### config.mk
export PLATFORM = ihp-sg13g2
export DESIGN_NAME = eeprom_spi_rx
export DESIGN_NICKNAME = d
export VERILOG_FILES = /design/src/rtl/eeprom_spi_rx.sv
export SDC_FILE = /design/constraint.sdc
export NUM_CORES = 1
export LEC_CHECK = 0
export BUFFER_PORTS_ARGS = -buffer_cell sg13g2_buf_2
export CAP_MARGIN = 20
export CELL_PAD_IN_SITES_DETAIL_PLACEMENT = 2
export CELL_PAD_IN_SITES_GLOBAL_PLACEMENT = 2
export CORE_AREA = 18 18 197 200
export CTS_CLUSTER_SIZE = 5
export DETAILED_ROUTE_END_ITERATION = 10
export DIE_AREA = 0 0 215 218
export PLACE_DENSITY = 0.61
export SETUP_SLACK_MARGIN = 0.15
export SLEW_MARGIN = 10
export SYNTH_ARGS = -nofsm -noshare
export SYNTH_HDL_FRONTEND = slang
export SYNTH_SLANG_ARGS = --single-unit
### constraint.sdc
create_clock -name SClk -period 2.3 [get_ports SClk]
set_clock_uncertainty 0.15 [all_clocks]
set_input_delay 0.115 -clock SClk [delete_from_list [all_inputs] [get_ports SClk]]
set_output_delay 0.115 -clock SClk [all_outputs]
set_load 0.01 [all_outputs]
### src/rtl/eeprom_spi_rx.sv
`default_nettype none
// ============================================================================
// Module   : eeprom_spi_rx
// Brief    : Deserialises EEPROM-format frames and replays them as mirror writes.
// Revision : 1.0
// ============================================================================
module eeprom_spi_rx #(
    parameter int ADDR_W = 10
) (
    input  logic              SClk,
    input  logic              Reset,
    input  logic [1:0]        EEPROMSize,
    input  logic              SPISel,
    input  logic              SPIClkRunning,
    input  logic              SPIDi,
    output logic              MemWrite,
    output logic [ADDR_W-1:0] MemAddr,
    output logic [15:0]       MemData,
    output logic              Busy,
    output logic              FrameDone,
    output logic              FrameError,
    output logic              Overrun
);

    typedef enum logic [1:0] {
        S_IDLE   = 2'd0,
        S_WRITE1 = 2'd1,
        S_SWEEP  = 2'd2
    } state_t;

    typedef enum logic [2:0] {
        K_IGNORE = 3'd0,
        K_WRITE  = 3'd1,
        K_WRALL  = 3'd2,
        K_ERASE  = 3'd3,
        K_ERALL  = 3'd4
    } kind_t;

    localparam logic [5:0] CNT_MAX = 6'd33;

    state_t              state_q, state_d;
    logic                sel_q;
    logic [5:0]          cnt_q, cnt_d;
    logic [31:0]         sr_q, sr_d;
    logic [15:0]         cmd_q, cmd_d;
    logic [ADDR_W-1:0]   addr_q, addr_d;
    logic [ADDR_W-1:0]   mask_q, mask_d;
    logic [15:0]         data_q, data_d;
    logic                done_q, done_d;
    logic                err_q, err_d;
    logic                ovr_q, ovr_d;

    logic                w_sample, w_fall, w_end;
    logic [15:0]         w_cmd;
    logic [4:0]          w_op;
    kind_t               w_kind;
    logic [5:0]          w_explen;
    logic [ADDR_W-1:0]   w_mask;
    logic                unused_cmd_hi;

    assign w_sample = !SPISel && SPIClkRunning;
    assign w_fall   = sel_q && !SPISel;
    assign w_end    = !sel_q && SPISel;

    // Bit counter and shift register; the command is captured as its 16th bit lands
    // so that truncated or over-long frames still decode their own opcode.
    always_comb begin
        cnt_d = cnt_q;
        sr_d  = sr_q;
        cmd_d = cmd_q;
        if (w_fall) begin
            cnt_d = w_sample ? 6'd1 : 6'd0;
            cmd_d = '0;
        end else if (w_sample) begin
            if (cnt_q != CNT_MAX) begin
                cnt_d = cnt_q + 6'd1;
            end
            if (cnt_q == 6'd15) begin
                cmd_d = {sr_q[14:0], SPIDi};
            end
        end
        if (w_sample) begin
            sr_d = {sr_q[30:0], SPIDi};
        end
    end

    assign w_cmd         = (cnt_q == 6'd32) ? sr_q[31:16] : cmd_q;
    assign w_op          = (EEPROMSize == 2'd0) ? w_cmd[8:4] : w_cmd[12:8];
    assign unused_cmd_hi = ^w_cmd[15:13];

    always_comb begin
        w_kind = K_IGNORE;
        casez (w_op)
            5'b101??: w_kind = K_WRITE;
            5'b10001: w_kind = K_WRALL;
            5'b111??: w_kind = K_ERASE;
            5'b10010: w_kind = K_ERALL;
            default:  w_kind = K_IGNORE;
        endcase
    end

    assign w_explen = (w_kind == K_WRITE || w_kind == K_WRALL) ? 6'd32 : 6'd16;

    always_comb begin
        case (EEPROMSize)
            2'd0:    w_mask = ADDR_W'(10'h03F);
            2'd1:    w_mask = ADDR_W'(10'h1FF);
            default: w_mask = ADDR_W'(10'h3FF);
        endcase
    end

    always_comb begin
        state_d = state_q;
        addr_d  = addr_q;
        data_d  = data_q;
        mask_d  = mask_q;
        done_d  = 1'b0;
        err_d   = 1'b0;
        ovr_d   = 1'b0;

        case (state_q)
            S_WRITE1: state_d = S_IDLE;
            S_SWEEP: begin
                if (addr_q == mask_q) begin
                    state_d = S_IDLE;
                end else begin
                    addr_d = addr_q + ADDR_W'(1);
                end
            end
            default: state_d = state_q;
        endcase

        // Frame end is only judged against Busy; a frame may be shifted in meanwhile.
        if (w_end && cnt_q != 6'd0) begin
            if (state_q != S_IDLE) begin
                ovr_d = 1'b1;
            end else if (w_kind != K_IGNORE && cnt_q != w_explen) begin
                err_d = 1'b1;
            end else begin
                done_d = 1'b1;
                if (w_kind != K_IGNORE && EEPROMSize != 2'd3) begin
                    mask_d = w_mask;
                    data_d = (w_kind == K_ERASE || w_kind == K_ERALL) ? 16'hFFFF : sr_q[15:0];
                    if (w_kind == K_WRITE || w_kind == K_ERASE) begin
                        addr_d  = w_cmd[ADDR_W-1:0] & w_mask;
                        state_d = S_WRITE1;
                    end else begin
                        addr_d  = '0;
                        state_d = S_SWEEP;
                    end
                end
            end
        end
    end

    always_ff @(posedge SClk or posedge Reset) begin
        if (Reset) begin
            state_q <= S_IDLE;
            sel_q   <= 1'b1;
            cnt_q   <= '0;
            sr_q    <= '0;
            cmd_q   <= '0;
            addr_q  <= '0;
            mask_q  <= '0;
            data_q  <= '0;
            done_q  <= 1'b0;
            err_q   <= 1'b0;
            ovr_q   <= 1'b0;
        end else begin
            state_q <= state_d;
            sel_q   <= SPISel;
            cnt_q   <= cnt_d;
            sr_q    <= sr_d;
            cmd_q   <= cmd_d;
            addr_q  <= addr_d;
            mask_q  <= mask_d;
            data_q  <= data_d;
            done_q  <= done_d;
            err_q   <= err_d;
            ovr_q   <= ovr_d;
        end
    end

    assign Busy       = (state_q != S_IDLE);
    assign MemWrite   = Busy;
    assign MemAddr    = MemWrite ? addr_q : '0;
    assign MemData    = MemWrite ? data_q : '0;
    assign FrameDone  = done_q;
    assign FrameError = err_q;
    assign Overrun    = ovr_q;

endmodule
`default_nettype wire
==> Word-level counts from Yosys, hierarchy flattened <==
Index checks and enable logic that the tools add are counted.
{ "word_totals": {"register_bits": 90, "inputBits": 7, "out_inout_bits": 31, "wordCells": 91} }
{ "op_classes": {"addsub": 2, "eq_ne": 17, "muxes": 37, "n_bitwise": 3, "reduce_logical": 21} }
{ "op_table": {"columns": ["op", "count"], "rows": [
  ["$mux W10", 8],
  ["$mux W13", 4],
  ["$mux W16", 2],
  ["$mux W6", 4],
  ["$pmux W10 S2", 1],
  ["$mux W2", 6],
  ["$pmux W3 S4", 1],
  ["$add A10 B1 Y10 const B", 1],
  ["$and A10 B10 Y10", 1],
  ["$eq A10 B10 Y1", 1],
  ["$eq A5 B5 Y1 const B", 2],
  ["$eq A3 B3 Y1 const B", 3],
  ["$mux W1", 9],
  ["$reduce_bool A2 Y1", 4],
  ["$add A6 B1 Y6 const B", 1],
  ["$eq A3 B2 Y1 const B", 2],
  ["$eq A6 B4 Y1 const B", 1],
  ["$eq A6 B6 Y1 const B", 1],
  ["$logic_and A1 B1 Y1", 6],
  ["$ne A6 B6 Y1", 1],
  ["$ne A6 B6 Y1 const B", 1],
  ["$reduce_bool A6 Y1", 1],
  ["$mux W5", 1],
  ["$eq A2 B1 Y1 const B", 2],
  ["11 further kinds", 16]
]} }

==> Longest topological paths before layout <==
{ "depth": {"ltp_word": 13, "depth_mapped": 10} }

==> Worst setup path before layout <==
Ideal clock, no wire load.
{ "synth_timing": {"path_type": "register -> register", "startpoint": "register cnt_q[1]", "endpoint": "register addr_q[3]", "setup_time_ps": 122, "t_arrival_ps": 1479, "setup_slack_ps": 549, "path_stages_with_launch": 11, "n_path_buf": 3, "period_less_slack_ps": 1751, "path_cell_list": "dfrbpq_1 > nor4_2 > and2_1 > buf_4 > mux4_1 > nand3b_1 > mux2_1 > nand4_1 > buf_4 > buf_8 > mux2_1"} }
{ "synth_between": {"elab_chain_len": 13, "word_cells_on_any_way": 26, "classes_between": "eq/ne (9); mux (9); bitwise (1); reduce/logical (7)"} }
{ "synth_lines": {"columns": ["item", "line_no", "rtl"], "rows": [
  ["start, declared", "43", "logic [5:0] cnt_q, cnt_d;"],
  ["start signal, assigned", "172", "cnt_q <= cnt_d;"],
  ["$eq A6 B6 Y1", "87", "assign w_cmd = (cnt_q == 6'd32) ? sr_q[31:16] : cmd_q;"],
  ["$mux W13", "87", null],
  ["$mux W5", "88", "assign w_op = (EEPROMSize == 2'd0) ? w_cmd[8:4] : w_cmd[12:8];"],
  ["$eq A5 B5 Y1 or $eq A3 B3 Y1 (tied branches)", "93", "casez (w_op)"],
  ["$pmux W3 S4", "93", null],
  ["$eq A3 B1 Y1 or $eq A3 B2 Y1 (tied branches)", "102, 144", null],
  ["$logic_or A1 B1 Y1", "102", "assign w_explen = (w_kind == K_WRITE || w_kind == K_WRALL) ? 6'd32 : 6'd16;"],
  ["$mux W6", "102", null],
  ["$ne A6 B6 Y1", "137", "end else if (w_kind != K_IGNORE && cnt_q != w_explen) begin"],
  ["$logic_and A1 B1 Y1", "137", null],
  ["$mux W10", "137", null],
  ["$mux W10", "135", "if (state_q != S_IDLE) begin"],
  ["$mux W10 *", "134", "if (w_end && cnt_q != 6'd0) begin"],
  ["net addr_d[3]", "46", "logic [ADDR_W-1:0] addr_q, addr_d;"],
  ["end signal, assigned", "175", "addr_q <= addr_d;"],
  ["end, declared", "46", null]
]} }
Mark *: on every way through the listed nets, which the timed path passes. The rest lies on a longest branch.
A chain may end at the register's enable or synchronous reset.

==> Final worst setup path <==
{ "layout_timing": {"startpoint": "register cnt_q[1]", "endpoint": "register addr_q[6]"} }
The elaborated chain is that of the path after synthesis.

==> results.yml <==
pwr:
  p_total_mw: 3.96
  pwr-share-seq_pct: 55.9
  p_sw_share_pct: 16.2
  power_switching_mw: 0.642
  clkPwrFrac_pct: 38.8
  power_frac_comb_pct: 5.3
  vdd_drop_max_mv: 6.60
  p_leak_nw: 1450
  p_int_mw: 3.31
  power_density_nw_per_um2: 434
placement:
  dpl.hpwl_um: 12200
  placed_cells: 474
  pre_cts_ws_ns: 0.124
  port_buffers: 37
  gp_congestion: 0.475
cells_and_area:
  n_fill_cell: 2193
  layout_commonest_cell: "dfrbpq_1"
  final_cell_mix: "83 x dfrbpq_1, 61 x mux2_1, 51 x nand2_1, 40 x buf_2, 39 x buf_1"
  nNetsFinal: 506
  layout-drive-gt1-share_pct: 12.2
  multi_input_area_um2: 3410
  regArea_um2: 4070
  instances_no_fill: 510
  synthToLayoutAreaGrowth_pct: 16.3
  num_antenna_cells: 0
clock_tree:
  clock_latency_ns: 0.30
  root_buffer: "buf_8"
  tritoncts.num_buffers: 17
  htree_levels: 4
  path_clk_slew_ns: 0.03
  cts_sinks: 83
  clockBufferDepth: 2
  tritoncts: "done"
synth:
  synth_nets: 433
  syn_avg_cell_area_um2: 18.4
  yosys.area.top_type: "dfrbpq_1"
  synth_warnings: 1
  synth_top_area_share_pct: 51.9
  yosysUniqueCellTypes: 30
  synth_seq_cells: 83
  synth_area_um2: 7830
  yosysSeqAreaShare_pct: 51.9
  synthTopCellsByArea: "dfrbpq_1 52%, mux2_1 14%, nand2_1 4.7%"
  postSynthCellCount: 426
sta:
  whs_ns: 0.0188
  timing.final.ws_setup_ns: 0.304
  setup_violations: 0
  hold_viol: 0
  rsz0062_at_grt: "no"
  finalMaxSlewViolations: 0
  fmax_ghz: 0.501
  relSlewSlack_pct: 78.0
  drv_fanout: 1
  min_period_over_period_pct: 86.8
  setup_tns_ns: 0
  period_needed_ns: 2.00
  worst_pin_slew_ns: 0.552
floorplanning:
  die_h_um: 218
  ios: 38
  fp.dieW_um: 215
  die_area_um2: 46900
  core_area_um2: 31700
  n_tap_cell: 0
  initial_core_util_pct: 24.7
  num_rows: 47
run_status:
  violations: "fanout limit"
  outcome: "finished, violations left"
global_routing:
  antenna_found_initial: 0
  track_usage_pct: 4.61
  grt_pass1_vias: 3587
  grt_pass1_wl_um: 24500
  overflow: 0
  grt_max_degree: 17
worst_hold_path:
  min_path_type: "in -> async"
critical_path:
  cp.required_ns: 2.33
  critPathCaptureType: "flop"
  cp_max_fo: 8
  cp-start-kind: "flop"
  criticalPathCategory: "reg -> reg"
  arrival_ns: 2.03
detailed_routing:
  via_count: 3198
  avgRoutedWirePerCell_um: 30.6
  firstDrtPassIters: 4
  via_per_inst: 6.27
  routed_wl_um: 15600
  ant_nets: 0
  initialDrtViolationCount: 111
  route.detailed.drc: 0
run:
  maxCapViolations: 0
## power by group through the flow
stage | combinational (mW) | clock, mW | sequential [mW]
final | 0.209 | 1.53 | 2.21
after global routing | 0.232 | 1.62 | 2.23
after CTS | 0.213 | 1.57 | 2.22
after detailed placement | 0.206 | 0 | 2.23
after global placement | 0.200 | 0 | 2.23
after floorplan | 0.163 | 0 | 2.20
## metal layers
metal / track usage, % / share of wire (%) / vias to the layer above / routed length [um]
Metal3: 7.59 / 45 / 8 / 7100
Metal2: 11.2 / 54 / 1519 / 8470
Metal4: 0 / 0.35 / 0 / 54
Metal1: - / - / 1671 / -
Metal5: 0 / 0 / - / 0
## kinds of logic (layout without fill, tap and decap cells)
logic type,Yosys count,in the layout,synth area share [%]
buffers and inverters,45,129,4.70
AOI/OAI and AO/OA,52,52,6.41
and+or+nand+nor,172,172,18.9
xor gates and xnor gates,8,8,1.48
DFF,83,83,51.9
muxes,66,66,16.6
## synthesized netlist by cell type, drive strengths merged
library cell / count
xnor2: 5
mux2: 61
nand3b: 3
nand2: 51
nor2b: 7
nand4: 5
nand3: 10
nor2: 21
a22oi: 5
and3: 2
nor3: 5
inv: 14
buf: 31
or2: 5
o21ai: 17
nor4: 2
mux4: 5
or4: 1
xor2: 3
and2: 31
a221oi: 2
a21oi: 25
dfrbpq: 83
or3: 2
a21o: 3
nand2b: 27
## state kept, by name, summed over array words and instances (netlist names)
name	flops
state_q	2
mask_q	3
sr_q	29
sel_q	1
FrameError	1
cmd_q	13
cnt_q	6
addr_q	10
FrameDone	1
data_q	16
Overrun	1
## worst paths after layout
check | from | endpoint | slack, ns | cells past startpoint
setup / recovery | cnt_q[1] | addr_q[6] | 0.30 | 9
hold / removal | Reset | sr_q[10] | 0.02 | 2
setup reg to reg | cnt_q[1] | addr_q[6] | 0.30 | 9
hold reg to reg | cmd_q[3] | cmd_q[3] | 0.16 | 2
max in group asynchronous | Reset | addr_q[8] | 1.36 | 5
min in group SClk | EEPROMSize[0] | mask_q[8] | 0.13 | 3
## what timing repair did
item | 4_1_cts | 5_1_grt
hold endpoints to repair | 10 | 0
setup buffers | 0 | 2
hold buffers | 4 | 0
pin swaps | 0 | 2
setup endpoints to repair | 8 | 30
gates resized for setup | 1 | 3
## area by class of cell
| cell class | count | share of cell area (%) |
|---|---|---|
| clock inverters | 13 | 0.777 |
| clock buffers | 17 | 8.23 |
| inverters | 14 | 0.836 |
| flip-flops and latches | 83 | 44.6 |
| multi-input cells | 298 | 37.4 |
| repair buffers | 85 | 8.13 |
## critical path, stage by stage (launching register included)
cell,delay (ns)
dfrbpq_1,0.22
nor4_2,0.18
and2_2,0.23
mux4_1,0.29
nand3b_1,0.07
mux2_1,0.17
nand4_1,0.06
buf_4,0.12
buf_1,0.18
mux2_1,0.20
## per-stage QoR
step,instance area (um^2),utilization (%)
floorplan,7830,-
global placement,8200,25.8
detailed placement,8200,25.8
CTS,9090,28.6
global route,9110,28.7
finish,9110,28.7
Note: power is estimated with default switching activity, not from simulation.
